`config.mk`:
```
export PLATFORM = asap7
export DESIGN_NAME = uart_tx_serializer
export DESIGN_NICKNAME = d
export VERILOG_FILES = /design/src/rtl/uart_pkg.sv /design/src/rtl/uart_tx_serializer.sv
export SDC_FILE = /design/constraint.sdc
export NUM_CORES = 1
export LEC_CHECK = 0
export BUFFER_PORTS_ARGS = -buffer_cell BUFx3_ASAP7_75t_R
export CAP_MARGIN = 40
export CORE_UTILIZATION = 47
export CORNER = WC
export DETAILED_ROUTE_END_ITERATION = 10
export HOLD_SLACK_MARGIN = 15.0
export PLACE_DENSITY = 0.71
export SYNTH_ARGS = -nofsm -noshare
export SYNTH_HDL_FRONTEND = slang
export SYNTH_SLANG_ARGS = --single-unit
```
`constraint.sdc`:
```
# times in ps, capacitances in fF
create_clock -name clk -period 600 [get_ports clk]
set_input_delay 120 -clock clk [delete_from_list [all_inputs] [get_ports clk]]
set_output_delay 120 -clock clk [all_outputs]
set_load 1 [all_outputs]
```
`src/rtl/uart_pkg.sv`:
```
// uart_pkg: shared UART request-size and serializer-state types plus size decoding
package uart_pkg;

    typedef enum logic [1:0] {
        UART_SZ_B = 2'd0,
        UART_SZ_H = 2'd1,
        UART_SZ_W = 2'd2
    } uart_size_t;

    typedef enum logic {
        SER_IDLE,
        SER_SEND
    } uart_ser_state_t;

    // Index of the final byte lane for a request size; size 3 is treated as a word.
    function automatic logic [1:0] size_to_last_idx(input logic [1:0] size);
        return size == UART_SZ_B ? 2'd0 : size == UART_SZ_H ? 2'd1 : 2'd3;
    endfunction

endpackage

```
`src/rtl/uart_tx_serializer.sv`:
```
// uart_tx_serializer: splits 1/2/4-byte core requests into bytes for the UART transmit FIFO
// Ports:
//   clk, rstn              core clock, asynchronous active-low reset
//   req_valid/req_ready    request handshake; req_data payload, req_size 0=B 1=H 2/3=W
//   tx_wr_en/tx_din        byte write into the transmit FIFO, stalled by tx_full
//   busy                   a request is partially sent
//   sent_count             running total of bytes written (wraps)
module uart_tx_serializer
    import uart_pkg::*;
#(
    parameter bit MSB_FIRST = 1'b0
) (
    input  logic        clk,
    input  logic        rstn,
    input  logic        req_valid,
    output logic        req_ready,
    input  logic [31:0] req_data,
    input  logic [1:0]  req_size,
    output logic        tx_wr_en,
    output logic [7:0]  tx_din,
    input  logic        tx_full,
    output logic        busy,
    output logic [31:0] sent_count
);

    uart_ser_state_t state;
    logic [31:0]     data;
    logic [1:0]      last_idx;
    logic [1:0]      idx;
    logic [1:0]      lane;
    logic            last;
    logic            accept;

    assign last      = idx == last_idx;
    assign busy      = state == SER_SEND;
    assign tx_wr_en  = busy && !tx_full;
    // Ready during the final unstalled byte so back-to-back requests leave no bubble.
    assign req_ready = !busy || (last && !tx_full);
    assign accept    = req_valid && req_ready;
    assign lane      = MSB_FIRST ? last_idx - idx : idx;
    assign tx_din    = data[{lane, 3'b000} +: 8];

    always_ff @(posedge clk or negedge rstn) begin
        if (!rstn) begin
            state      <= SER_IDLE;
            data       <= '0;
            last_idx   <= '0;
            idx        <= '0;
            sent_count <= '0;
        end else begin
            if (accept) begin
                state    <= SER_SEND;
                data     <= req_data;
                last_idx <= size_to_last_idx(req_size);
                idx      <= '0;
            end else if (tx_wr_en && last) begin
                state <= SER_IDLE;
            end else if (tx_wr_en) begin
                idx <= idx + 2'd1;
            end
            if (tx_wr_en)
                sent_count <= sent_count + 32'd1;
        end
    end

endmodule

```
-- Yosys cells after proc, flatten, opt, wreduce, memory -nomap -nowiden
Cells that the tools add are included.
- reduce and logical (&&, ||, !) cells: 11
- eq/ne operators: 3
- muxes and demuxes: 7
- shifts and indexed selects: 1
- add/subtract/negate cells: 2
- operators with widths (operator ; number):
    adder 32 x 1 -> 32 bit, second input constant ; 1
    indexed part select 32 x 6 -> 8 bit ; 1
    two-way mux 2 bit ; 5
    logical AND 1 bit ; 4
    nonzero test 2 bit ; 2
    adder 2 x 1 -> 2 bit, second input constant ; 1
    equality test 2 x 1 -> 1 bit, second input constant ; 1
    equality test 2 bit ; 1
    logical NOT 1 bit ; 2
    logical NOT 2 bit ; 1
    two-way mux 1 bit ; 2
    inequality test 2 bit, second input constant ; 1
    AND reduction 2 bit ; 1
    logical OR 1 bit ; 1
- output and inout bits: 43
- input port bits: 38
- register bits: 69
- logic and storage cells: 29

-- Logic depth before layout (Yosys ltp)
Gate-level depths: netlist of the first run.
- word-level depth: 6
- mapped depth: 8
- gate-level depth less buffers: 5

-- Least setup slack after synthesis of the first run
No wires, ideal clock.
- path kind: input-to-reg
- start: input tx_full
- end: register sent_count[31]
- required time: 562.7 ps
- path buffers: 2
- data arrival time: 494.5 ps
- setup time: 37.3 ps
- cell stages on the path: 7
- slack: 68.2 ps
- path through: OR5x2 > OR4x1 > BUFx6f > OR4x1 > BUFx6f > OR4x1 > XNOR2x1
- cells in the longest elaborated chain, start to end: 2
- ends and longest elaborated chain (item ; RTL line ; source):
    from (decl) ; uart_tx_serializer.sv:21 ; input logic tx_full,
    logical NOT 1 bit ; uart_tx_serializer.sv:36 ; assign tx_wr_en = busy && !tx_full;
    logical AND 1 bit ; uart_tx_serializer.sv:36 ;
    to (signal assigned) ; uart_tx_serializer.sv:62 ; sent_count <= sent_count + 32'd1;
    to (decl) ; uart_tx_serializer.sv:23 ; output logic [31:0] sent_count
Every way passes these cells.
A chain may end at the register's enable or synchronous reset.

-- Worst setup path in the final report of the first run
- start: register idx[0]
- end: output tx_din[5]
- cells in the longest elaborated chain, start to end: 1
- ends and longest elaborated chain (item ; RTL line ; source):
    from (decl) ; uart_tx_serializer.sv:29 ; logic [1:0] idx;
    from (signal assigned) ; uart_tx_serializer.sv:59 ; idx <= idx + 2'd1;
    indexed part select 32 x 6 -> 8 bit ; uart_tx_serializer.sv:41 ; assign tx_din = data[{lane, 3'b000} +: 8];
    to (decl) ; uart_tx_serializer.sv:20 ; output logic [7:0] tx_din,
Every way passes these cells.

==> results of run 1 <==
-- power by group through the flow --
| stage | sequential, mW | clock (mW) | combinational [mW] |
|---|---|---|---|
| final | 0.179 | 0.0687 | 0.214 |
| after floorplan | 0.178 | 0 | 0.164 |
| after detailed placement | 0.182 | 0 | 0.215 |
| after CTS | 0.179 | 0.0698 | 0.215 |
| after global placement | 0.182 | 0 | 0.213 |
| after global routing | 0.182 | 0.0731 | 0.226 |
-- layout by cell type, fill, tap and decap left out, types with 10 or more instances in the layout --
cell / Yosys / final
DFFASRHQNx1: 69 / 69
INVx1: 55 / 55
BUFx2: 14 / 14
OA211x2: 10 / 10
TIEHIx1: 1 / 69
NAND2x1: 13 / 13
AO21x1: 49 / 49
BUFx3: 1 / 82
XNOR2x2: 19 / 19
AND3x1: 16 / 16
OR3x1: 19 / 19
NOR2x1: 29 / 29
-- per-stage QoR --
step / total power, mW / hold slack, ps
final: 0.462 / 44.0
after global routing: 0.481 / 33.7
after CTS: 0.464 / 41.3
after detailed placement: 0.397 / 90.9
after global placement: 0.395 / 91.1
after floorplan: 0.342 / 86.5
-- how the worst min path moves through the flow --
stage | from | endpoint | slack [ps] | cells past startpoint
6_report | rstn | sent_count[18] | 44 | 1
5_1_grt | req_data[18] | data[18] | 34 | 2
4_1_cts | req_data[16] | data[16] | 41 | 2
3_5_place_dp | sent_count[25] | sent_count[25] | 91 | 1
3_3_place_gp | sent_count[14] | sent_count[14] | 91 | 1
2_1_floorplan | sent_count[25] | sent_count[25] | 87 | 1
-- cells by family (layout without fill, tap and decap cells) --
logic type | after synthesis | after routing
other | 1 | 69
AO/OA/AOI/OAI | 72 | 72
buffers and inverters | 72 | 157
AND/OR/NAND/NOR | 101 | 101
XOR/XNOR | 24 | 24
flip-flops | 69 | 69
-- flip-flops by register name, indices dropped and copies added (netlist names) --
| register | flops |
|---|---|
| data | 32 |
| sent_count | 32 |
| idx | 2 |
| last_idx | 2 |
| busy | 1 |
-- routing by layer --
metal | GRT usage, % | vias up
M3 | 12.7 | 183
M4 | 2.54 | 60
M7 | 0 | -
M1 | - | 1307
M6 | 0 | 0
M5 | 4.29 | 0
M2 | 18.7 | 1866
-- worst max-delay path, delay by kind of cell (launching register included) --
family,cells,cell delay (ps)
simple gates,1,26
compound gates,2,97
flops,1,100
buf+inv,2,119
-- area by class of cell --
type	instances	area share (%)
flip-flops and latches	69	41.5
multi-input cells	197	32.0
repair buffers	86	11.9
tie cells	69	4.79
inverters	55	3.82
well taps	74	3.43
clock buffers	14	2.31
clock inverters	2	0.255
==> impl_metrics.prom, run 1 <==
# TYPE chip_impl_metric gauge
chip_impl_metric{name="critical_path_arrival",unit="ps"} 439
chip_impl_metric{name="finalSetupTns",unit="ps"} 0
chip_impl_metric{name="clock_skew_after_layout",unit="ps"} 9.35
chip_impl_info{name="ys_top_cells_by_area",value="DFFASRHQNx1 (52%), AO21x1 (8.5%), XNOR2x2 (6.1%)"} 1
chip_impl_metric{name="switch_share",unit="%"} 34.7
chip_impl_info{name="crit-reg2reg-capture",value="sent_count[31]"} 1
chip_impl_metric{name="reg2reg_slack",unit="ps"} 80
chip_impl_info{name="grt_setup_unrepaired",value="no"} 1
chip_impl_metric{name="netlist_area",unit="sq um"} 50.2
chip_impl_metric{name="min_period",unit="ps"} 559
chip_impl_metric{name="area_growth",unit="%"} 25.5
chip_impl_metric{name="yosysTopAreaCellShare",unit="%"} 52.1
chip_impl_metric{name="synthesis.instances",unit=""} 339
chip_impl_metric{name="n_fill_cell",unit=""} 555
chip_impl_info{name="critical_path.startpoint",value="idx[0]"} 1
chip_impl_metric{name="compound_gate_portion_of_the_synthesized_area",unit="%"} 14.2
chip_impl_metric{name="yosys_warnings",unit=""} 1
chip_impl_info{name="cp_cell_sequence",value="BUFx3, NAND2x1, OA211x2, AO21x1, BUFx3"} 1
chip_impl_metric{name="powerDensity",unit="nW/um^2"} 7340
chip_impl_metric{name="final_wirelength",unit="um"} 921
chip_impl_metric{name="area_of_the_die",unit="sq um"} 152
chip_impl_metric{name="power_switching",unit="uW"} 160
chip_impl_metric{name="internal-power",unit="uW"} 301
chip_impl_info{name="cts_root_buffer",value="BUFx2"} 1
chip_impl_metric{name="r2r_cells",unit=""} 5
chip_impl_metric{name="wire_per_inst",unit="um"} 1.63
chip_impl_metric{name="io_buffers",unit=""} 80
chip_impl_metric{name="post-route-worst-setup-slack",unit="ps"} 40.7
chip_impl_metric{name="drive_gt1_share",unit="%"} 30.7
chip_impl_info{name="yosysTopAreaCell",value="DFFASRHQNx1"} 1
chip_impl_metric{name="core",unit="sq um"} 102
chip_impl_metric{name="xor_xnor_portion_of_the_synthesized_cell_area",unit="%"} 7.82
chip_impl_metric{name="number_of_drc_violations_after_detailed_routing",unit=""} 0
chip_impl_metric{name="placementRows",unit=""} 37
chip_impl_metric{name="latest_clock_arrival_within_the_worst_skew_pair",unit="ps"} 96
chip_impl_metric{name="ctsResizeCount",unit=""} 0
chip_impl_metric{name="via_per_inst",unit=""} 6.04
chip_impl_metric{name="yosys.area_share.simple",unit="%"} 18.2
chip_impl_info{name="startpoint_of_the_worst_slack_reg_to_reg_timing_path",value="sent_count[2]"} 1
chip_impl_metric{name="post_dp_cell_area",unit="sq um"} 61.4
chip_impl_metric{name="worst-path-max-fanout",unit=""} 35
chip_impl_metric{name="cp_slowest_stage_delay",unit="ps"} 100
chip_impl_metric{name="cts_max_level",unit=""} 3
chip_impl_info{name="hp_class",value="input pin to asynchronous set/reset pin"} 1
chip_impl_metric{name="critPathRequiredTime",unit="ps"} 480
chip_impl_info{name="critical_path_class",value="register to output pin"} 1
chip_impl_metric{name="max-slew-margin-rel",unit="%"} 22.2
chip_impl_info{name="startpoint_class_of_the_critical_path",value="register"} 1
chip_impl_metric{name="drt-initial-drc-count",unit=""} 118
chip_impl_metric{name="relative_contribution_of_the_clock_network_to_total_power",unit="%"} 14.9
chip_impl_metric{name="dp_hpwl",unit="um"} 699
chip_impl_metric{name="clock.fmax",unit="GHz"} 1.79
chip_impl_metric{name="layout_worst_path_cycle_share",unit="%"} 93.2
chip_impl_info{name="yosys-top-cells-count",value="DFFASRHQNx1 (69), INVx1 (55), AO21x1 (49), NOR2x1 (29)"} 1
chip_impl_metric{name="drtAntennaViolNets",unit=""} 0
chip_impl_metric{name="final_net_count",unit=""} 525
chip_impl_metric{name="clk_transition_reported_paths",unit="ps"} 53
chip_impl_metric{name="finalSetupViolCount",unit=""} 0
chip_impl_info{name="slowest_stage",value="DFFASRHQNx1"} 1
chip_impl_metric{name="share_comb_of_total_power",unit="%"} 46.4
chip_impl_info{name="synth_comb_area_leader",value="simple AND/OR/NAND/NOR gates"} 1
chip_impl_metric{name="cts_hold_repair.buffers",unit=""} 0
chip_impl_metric{name="p_leak",unit="nW"} 558
chip_impl_metric{name="yosys.area_share.adder",unit="%"} 0
chip_impl_metric{name="top_level_ports",unit=""} 81
chip_impl_info{name="timing.critical_path.to",value="tx_din[5]"} 1
chip_impl_metric{name="die_y",unit="um"} 12.3
chip_impl_metric{name="synth_seq_area_share",unit="%"} 52.1
chip_impl_metric{name="postCtsSetupBuffers",unit=""} 0
chip_impl_metric{name="layout.cell_area.non_filler",unit="sq um"} 63.0
chip_impl_metric{name="worst-slew-pin-transition",unit="ps"} 249
chip_impl_metric{name="grt_first_pass_wirelength",unit="um"} 1480
chip_impl_metric{name="postSynthAreaPerCell",unit="sq um"} 0.148
chip_impl_metric{name="m4_wirelength",unit="um"} 86
chip_impl_metric{name="vias_in_the_first_global_route",unit=""} 3216
chip_impl_metric{name="place.detailed.instances",unit=""} 550
chip_impl_metric{name="synth_seq_cells",unit=""} 69
chip_impl_metric{name="pre_cts_slack",unit="ps"} 34.4
chip_impl_metric{name="grt.overflow.total",unit=""} 0
chip_impl_metric{name="floorplan.initialDensity",unit="%"} 48.9
chip_impl_metric{name="cts_max_path_buffers",unit=""} 2
chip_impl_metric{name="fp.dieW",unit="um"} 12.3
chip_impl_info{name="outcome",value="completed"} 1
chip_impl_metric{name="m3_length",unit="um"} 393
chip_impl_metric{name="drt_pass1_iterations",unit=""} 2
chip_impl_metric{name="routedLengthm2",unit="um"} 378
chip_impl_metric{name="cts_buffers",unit=""} 9
chip_impl_metric{name="ir_drop",unit="mV"} 2.72
chip_impl_metric{name="layout.cells.non_filler",unit=""} 566
chip_impl_info{name="timing.critical_path.mode_cell",value="BUFx3"} 1
chip_impl_metric{name="detailroute.via_count",unit=""} 3416
chip_impl_metric{name="maximum_number_of_pins_on_one_net_before_global_route_repair",unit=""} 47
chip_impl_metric{name="slew_violations",unit=""} 0
chip_impl_metric{name="clock_sink_count",unit=""} 69
chip_impl_info{name="synth-main-ff-cell",value="DFFASRHQNx1"} 1
chip_impl_metric{name="postSynth.asyncResetShare",unit="%"} 100
chip_impl_metric{name="finalWeightedCongestion",unit=""} 0.547
chip_impl_info{name="cts_tree",value="done"} 1
chip_impl_metric{name="grt_util_all_layers",unit="%"} 7.61
chip_impl_info{name="top_layer",value="M5"} 1
chip_impl_metric{name="diodes",unit=""} 0
chip_impl_metric{name="seq_area",unit="sq um"} 26.2
chip_impl_info{name="end_kind",value="output pin"} 1
chip_impl_metric{name="max-cap-violations",unit=""} 0
chip_impl_metric{name="multi_input_area",unit="sq um"} 20.2
chip_impl_metric{name="hold_violations",unit=""} 0
chip_impl_info{name="yosysMostFrequentCell",value="DFFASRHQNx1"} 1
chip_impl_metric{name="layout.core_utilization",unit="%"} 61.5
chip_impl_metric{name="synth.distinct_cells",unit=""} 26
chip_impl_metric{name="flop_pwr_share",unit="%"} 38.8
Power figures use the tool's default switching activity.
==> run 2, diff against run 1 <==
MAX_ROUTING_LAYER = M5   (was not set)
clock period = 560 ps   (was 600 ps; I/O delays follow)
==> impl_metrics.prom, run 2 (synthesis results as in run 1) <==
# TYPE chip_impl_metric gauge
chip_impl_metric{name="vias_in_the_first_global_route",unit=""} 3232
chip_impl_metric{name="drive_gt1_share",unit="%"} 31.2
chip_impl_metric{name="area_growth",unit="%"} 25.9
chip_impl_metric{name="power_switching",unit="uW"} 170
chip_impl_metric{name="min_period",unit="ps"} 539
chip_impl_info{name="cts_root_buffer",value="BUFx2"} 1
chip_impl_info{name="reg.largest.list",value="data x32, sent_count x32"} 1
chip_impl_info{name="cts_tree",value="done"} 1
chip_impl_metric{name="drtAntennaViolNets",unit=""} 0
chip_impl_metric{name="drt-initial-drc-count",unit=""} 103
chip_impl_metric{name="grt_first_pass_wirelength",unit="um"} 1490
chip_impl_metric{name="floorplan.initialDensity",unit="%"} 48.9
chip_impl_metric{name="drt_pass1_iterations",unit=""} 4
chip_impl_metric{name="grt_util_all_layers",unit="%"} 10.0
chip_impl_metric{name="worst-path-max-fanout",unit=""} 35
chip_impl_info{name="startpoint_class_of_the_critical_path",value="register"} 1
chip_impl_info{name="final_common_cell",value="BUFx3"} 1
chip_impl_metric{name="p_total",unit="uW"} 492
chip_impl_metric{name="clock_skew_after_layout",unit="ps"} 8.97
chip_impl_metric{name="worst-slew-pin-transition",unit="ps"} 200
chip_impl_metric{name="cts_buffers",unit=""} 9
chip_impl_metric{name="cts_max_level",unit=""} 3
chip_impl_metric{name="layout_worst_path_cycle_share",unit="%"} 96.3
chip_impl_metric{name="wire_per_inst",unit="um"} 1.60
chip_impl_metric{name="cts_max_path_buffers",unit=""} 2
chip_impl_info{name="outcome",value="completed"} 1
chip_impl_metric{name="ir_drop",unit="mV"} 3.38
chip_impl_metric{name="via_per_inst",unit=""} 5.88
chip_impl_metric{name="finalSetupViolCount",unit=""} 0
chip_impl_metric{name="max-cap-violations",unit=""} 0
chip_impl_metric{name="finalSetupTns",unit="ps"} 0
chip_impl_metric{name="final_wirelength",unit="um"} 911
chip_impl_metric{name="die_y",unit="um"} 12.3
chip_impl_metric{name="internal-power",unit="uW"} 322
chip_impl_metric{name="flop_pwr_share",unit="%"} 39.0
chip_impl_metric{name="dp_hpwl",unit="um"} 715
chip_impl_metric{name="p_leak",unit="nW"} 563
chip_impl_metric{name="clock_sink_count",unit=""} 69
chip_impl_metric{name="place.detailed.instances",unit=""} 553
chip_impl_info{name="critical_path_class",value="register to output pin"} 1
chip_impl_metric{name="clk_transition_reported_paths",unit="ps"} 49
chip_impl_metric{name="top_level_ports",unit=""} 81
chip_impl_metric{name="grt.overflow.total",unit=""} 0
chip_impl_metric{name="maximum_number_of_pins_on_one_net_before_global_route_repair",unit=""} 45
chip_impl_metric{name="hold_violations",unit=""} 0
chip_impl_metric{name="number_of_drc_violations_after_detailed_routing",unit=""} 0
chip_impl_metric{name="share_comb_of_total_power",unit="%"} 47.1
chip_impl_metric{name="powerDensity",unit="nW/um^2"} 7790
chip_impl_info{name="hp_class",value="input pin to register"} 1
chip_impl_info{name="grt_setup_unrepaired",value="no"} 1
chip_impl_metric{name="postCtsSetupBuffers",unit=""} 0
chip_impl_metric{name="critPathRequiredTime",unit="ps"} 448
chip_impl_metric{name="io_buffers",unit=""} 80
chip_impl_metric{name="max-slew-margin-rel",unit="%"} 37.5
chip_impl_metric{name="clock.fmax",unit="GHz"} 1.85
chip_impl_metric{name="final_net_count",unit=""} 528
chip_impl_metric{name="switch_share",unit="%"} 34.5
chip_impl_info{name="end_kind",value="output pin"} 1
chip_impl_info{name="layout.cells.most_common_list",value="BUFx3 (80), DFFASRHQNx1 (69), TIEHIx1 (69)"} 1
chip_impl_metric{name="placementRows",unit=""} 37
chip_impl_metric{name="relative_contribution_of_the_clock_network_to_total_power",unit="%"} 14.0
chip_impl_metric{name="diodes",unit=""} 0
chip_impl_metric{name="area_of_the_die",unit="sq um"} 152
chip_impl_metric{name="core",unit="sq um"} 102
chip_impl_metric{name="layout.cells.non_filler",unit=""} 568
chip_impl_metric{name="fp.dieW",unit="um"} 12.3
chip_impl_metric{name="cts_hold_repair.buffers",unit=""} 0
chip_impl_metric{name="detailroute.via_count",unit=""} 3339
chip_impl_metric{name="finalWeightedCongestion",unit=""} 0.603
chip_impl_metric{name="latest_clock_arrival_within_the_worst_skew_pair",unit="ps"} 93
chip_impl_metric{name="critical_path_arrival",unit="ps"} 427
chip_impl_metric{name="slew_violations",unit=""} 0
[run 2: metal layers]
layer | global-route usage (%) | wire length, um
M2 | 18.8 | 376
M3 | 13.2 | 399
M4 | 1.75 | 66
M5 | 4.57 | 69
M6 | - | 0
M7 | - | 0
[run 2: critical path, cell delays in order (launching register included)]
cell,delay [ps]
DFFASRHQNx1,103
BUFx4f,77
NAND2x1,27
OA211x2,59
AO21x1,37
BUFx3,29
[run 2: power groups by stage]
stage	registers (mW)	logic (mW)	clock network, mW
2_1_floorplan	0.191	0.175	0
3_3_place_gp	0.194	0.231	0
3_5_place_dp	0.195	0.232	0
4_1_cts	0.192	0.233	0.0696
5_1_grt	0.194	0.245	0.0740
6_report	0.192	0.232	0.0688
[run 2: timing repair]
action                                 CTS  global route
resized for setup                        0             3
setup endpoints to repair                0             8
endpoints found under the hold margin    0             0
[run 2: worst paths after layout]
path / start / endpoint / slack (ps) / cells past startpoint
setup / recovery: idx[0] / tx_din[6] / 21 / 5
hold / removal: req_data[18] / data[18] / 38 / 2
setup reg to reg: sent_count[1] / sent_count[31] / 57 / 5
hold reg to reg: sent_count[25] / sent_count[25] / 90 / 1
max in group asynchronous: rstn / data[7] / 357 / 2
min in group asynchronous: rstn / sent_count[20] / 38 / 1
[run 2: stage by stage]
stage               hold slack, ps  cell area (sq um)  util (%)  worst slack, ps
finish                        37.6               63.2      61.6             20.9
global placement              91.1               61.7      60.2             22.9
CTS                           33.8               63.1      61.6             1.55
detailed placement            90.9               61.7      60.2             14.2
global route                  22.8               63.2      61.6           0.0999
floorplan                     83.8               53.1         -             36.2
[run 2: layout make-up]
type | instances | area, sq um
Inverter | 55 | 2.42
Timing Repair Buffer | 89 | 7.79
Fill cell | 597 | 39.3
Multi-Input combinational cell | 197 | 20.2
Clock buffer | 15 | 1.46
Sequential cell | 69 | 26.2
Tie cell | 69 | 3.02
Tap cell | 74 | 2.16
==> run 3, diff against run 2 <==
PLACE_DENSITY = 0.74   (was 0.71)
clock period = 480 ps   (was 560 ps; I/O delays follow)
==> impl_metrics.prom, run 3 (synthesis results as in run 1) <==
# TYPE chip_impl_metric gauge
chip_impl_metric{name="cp_slowest_stage_delay",unit="ps"} 104
chip_impl_info{name="grt_setup_unrepaired",value="yes"} 1
chip_impl_metric{name="powerDensity",unit="nW/um^2"} 9040
chip_impl_metric{name="relative_contribution_of_the_clock_network_to_total_power",unit="%"} 14.1
chip_impl_metric{name="clk_transition_reported_paths",unit="ps"} 50
chip_impl_info{name="startpoint_of_the_worst_slack_reg_to_reg_timing_path",value="sent_count[2]"} 1
chip_impl_metric{name="placementRows",unit=""} 37
chip_impl_metric{name="final_wirelength",unit="um"} 974
chip_impl_metric{name="routedLengthm2",unit="um"} 392
chip_impl_metric{name="clock_skew_after_layout",unit="ps"} 9.45
chip_impl_metric{name="ir_drop",unit="mV"} 3.47
chip_impl_info{name="cp_top_family",value="simple AND/OR/NAND/NOR gates"} 1
chip_impl_info{name="outcome",value="complete, but fails checks"} 1
chip_impl_metric{name="critical_path_arrival",unit="ps"} 562
chip_impl_metric{name="r2r_cells",unit=""} 6
chip_impl_metric{name="n_fill_cell",unit=""} 552
chip_impl_metric{name="maximum_number_of_pins_on_one_net_before_global_route_repair",unit=""} 46
chip_impl_metric{name="number_of_drc_violations_after_detailed_routing",unit=""} 0
chip_impl_metric{name="reg2reg_slack",unit="ps"} -14
chip_impl_metric{name="finalWeightedCongestion",unit=""} 0.603
chip_impl_metric{name="share_comb_of_total_power",unit="%"} 48.6
chip_impl_info{name="layout.cells.most_common_list",value="BUFx3 (81), DFFASRHQNx1 (69), TIEHIx1 (69)"} 1
chip_impl_metric{name="worst-path-max-fanout",unit=""} 7
chip_impl_metric{name="m4_wirelength",unit="um"} 72
chip_impl_metric{name="finalSetupTns",unit="ps"} -103
chip_impl_metric{name="clock.fmax",unit="GHz"} 2.02
chip_impl_metric{name="power_switching",unit="uW"} 205
chip_impl_info{name="cts_tree",value="done"} 1
chip_impl_metric{name="worst-slew-pin-transition",unit="ps"} 131
chip_impl_metric{name="area_of_the_die",unit="sq um"} 152
chip_impl_metric{name="vias_in_the_first_global_route",unit=""} 3390
chip_impl_metric{name="floorplan.initialDensity",unit="%"} 48.9
chip_impl_metric{name="internal-power",unit="uW"} 391
chip_impl_metric{name="io_buffers",unit=""} 80
chip_impl_metric{name="grt_first_pass_wirelength",unit="um"} 1570
chip_impl_metric{name="drtAntennaViolNets",unit=""} 0
chip_impl_metric{name="switch_share",unit="%"} 34.3
chip_impl_metric{name="area_growth",unit="%"} 31.5
chip_impl_info{name="cp_cell_sequence",value="OR5x2, OR4x1, BUFx3, OR4x2, OR3x1, XNOR2x1"} 1
chip_impl_info{name="startpoint_class_of_the_critical_path",value="register"} 1
chip_impl_metric{name="drt-initial-drc-count",unit=""} 101
chip_impl_metric{name="min_period",unit="ps"} 494
chip_impl_metric{name="layout_worst_path_cycle_share",unit="%"} 103
chip_impl_metric{name="final_net_count",unit=""} 561
chip_impl_info{name="cts_root_buffer",value="BUFx2"} 1
chip_impl_info{name="hp_class",value="input pin to register"} 1
chip_impl_metric{name="grt_util_all_layers",unit="%"} 10.5
chip_impl_metric{name="cts_buffers",unit=""} 9
chip_impl_metric{name="diodes",unit=""} 0
chip_impl_info{name="reg.largest.list",value="data x32, sent_count x32"} 1
chip_impl_metric{name="dp_hpwl",unit="um"} 727
chip_impl_info{name="top_layer",value="M5"} 1
chip_impl_metric{name="drive_gt1_share",unit="%"} 35.7
chip_impl_metric{name="wire_per_inst",unit="um"} 1.62
chip_impl_metric{name="p_total",unit="uW"} 596
chip_impl_metric{name="core",unit="sq um"} 102
chip_impl_info{name="crit-reg2reg-capture",value="sent_count[22]"} 1
chip_impl_metric{name="m3_length",unit="um"} 449
chip_impl_metric{name="top_level_ports",unit=""} 81
chip_impl_metric{name="min_path_cells",unit=""} 2
chip_impl_metric{name="critPathRequiredTime",unit="ps"} 548
chip_impl_metric{name="finalSetupViolCount",unit=""} 11
chip_impl_info{name="end_kind",value="register"} 1
chip_impl_metric{name="cts_max_level",unit=""} 3
chip_impl_metric{name="post-route-worst-setup-slack",unit="ps"} -14.2
chip_impl_metric{name="clock_sink_count",unit=""} 69
chip_impl_metric{name="flop_pwr_share",unit="%"} 37.4
chip_impl_metric{name="max-cap-violations",unit=""} 0
chip_impl_metric{name="detailroute.via_count",unit=""} 3598
chip_impl_info{name="final_common_cell",value="BUFx3"} 1
chip_impl_info{name="violated_checks",value="negative setup slack"} 1
chip_impl_metric{name="hold_violations",unit=""} 0
chip_impl_metric{name="via_per_inst",unit=""} 5.99
chip_impl_metric{name="p_leak",unit="nW"} 614
chip_impl_metric{name="layout.cells.non_filler",unit=""} 601
chip_impl_info{name="worst_hold_path.endpoint",value="data[9]"} 1
chip_impl_metric{name="fp.dieW",unit="um"} 12.3
chip_impl_metric{name="pre_cts_slack",unit="ps"} -31.3
chip_impl_metric{name="drt_pass1_iterations",unit=""} 4
chip_impl_metric{name="grt.overflow.total",unit=""} 0
chip_impl_metric{name="latest_clock_arrival_within_the_worst_skew_pair",unit="ps"} 94
chip_impl_metric{name="slew_violations",unit=""} 0
chip_impl_info{name="hold_path_startpoint",value="req_data[9]"} 1
chip_impl_metric{name="place.detailed.instances",unit=""} 567
chip_impl_metric{name="max-slew-margin-rel",unit="%"} 59.0
chip_impl_metric{name="die_y",unit="um"} 12.3
chip_impl_metric{name="worst-path-buf-inv",unit=""} 1
chip_impl_metric{name="cts_max_path_buffers",unit=""} 2
chip_impl_info{name="critical_path_class",value="register to register"} 1
chip_impl_info{name="slowest_stage",value="DFFASRHQNx1"} 1
## run 3: cell types whose count changed in the layout (fill, tap and decap cells not counted), sizes merged
cell,before,now
BUF,104,137
## run 3: power groups by stage
stage	clock, mW	sequential (mW)	combinational (mW)
floorplan	0	0.223	0.204
global placement	0	0.227	0.274
detailed placement	0	0.228	0.277
CTS	0.0848	0.223	0.289
global route	0.0888	0.226	0.305
finish	0.0840	0.223	0.290
## run 3: area by class of cell
| class | instances | area [sq um] | area share [%] |
|---|---|---|---|
| clock buffer | 15 | 1.53 | 2.32 |
| timing repair buffer | 122 | 10.5 | 15.9 |
| sequential | 69 | 26.2 | 39.6 |
| tie | 69 | 3.02 | 4.57 |
| multi-input combinational | 197 | 20.2 | 30.6 |
| inverter | 55 | 2.42 | 3.67 |
| tap | 74 | 2.16 | 3.27 |
## run 3: worst max path at each step
stage / start / cells past startpoint / endpoint / slack [ps]
4_1_cts: idx[0] / 5 / tx_din[6] / -16
3_5_place_dp: tx_full / 7 / sent_count[22] / -31
5_1_grt: idx[0] / 5 / tx_din[2] / -32
2_1_floorplan: busy / 7 / sent_count[31] / -40
6_report: sent_count[2] / 6 / sent_count[22] / -14
3_3_place_gp: tx_full / 7 / sent_count[22] / -25
## run 3: repair_timing
action	in CTS	in global routing
resized for setup	4	3
setup endpoints to repair	16	21
hold buffers	1	11
pin swaps	3	7
endpoints found under the hold margin	24	11
gates cloned	0	0
setup buffers	4	3
## run 3: per-stage QoR
stage                     hold WS, ps  cell area [sq um]  utilization [%]
after floorplan                  67.8               53.2                -
after global placement           90.2               62.8             61.3
after detailed placement         90.6               62.8             61.3
after global routing             15.4               66.0             64.4
final                            24.0               66.0             64.4
after CTS                        17.9               64.9             63.3
## run 3: layer usage
metal / track usage [%] / vias to the layer above
M1: - / 1379
M2: 19.4 / 1957
M3: 14.6 / 201
M4: 1.77 / 61
M5: 4.16 / 0
M6: - / 0
M7: - / -
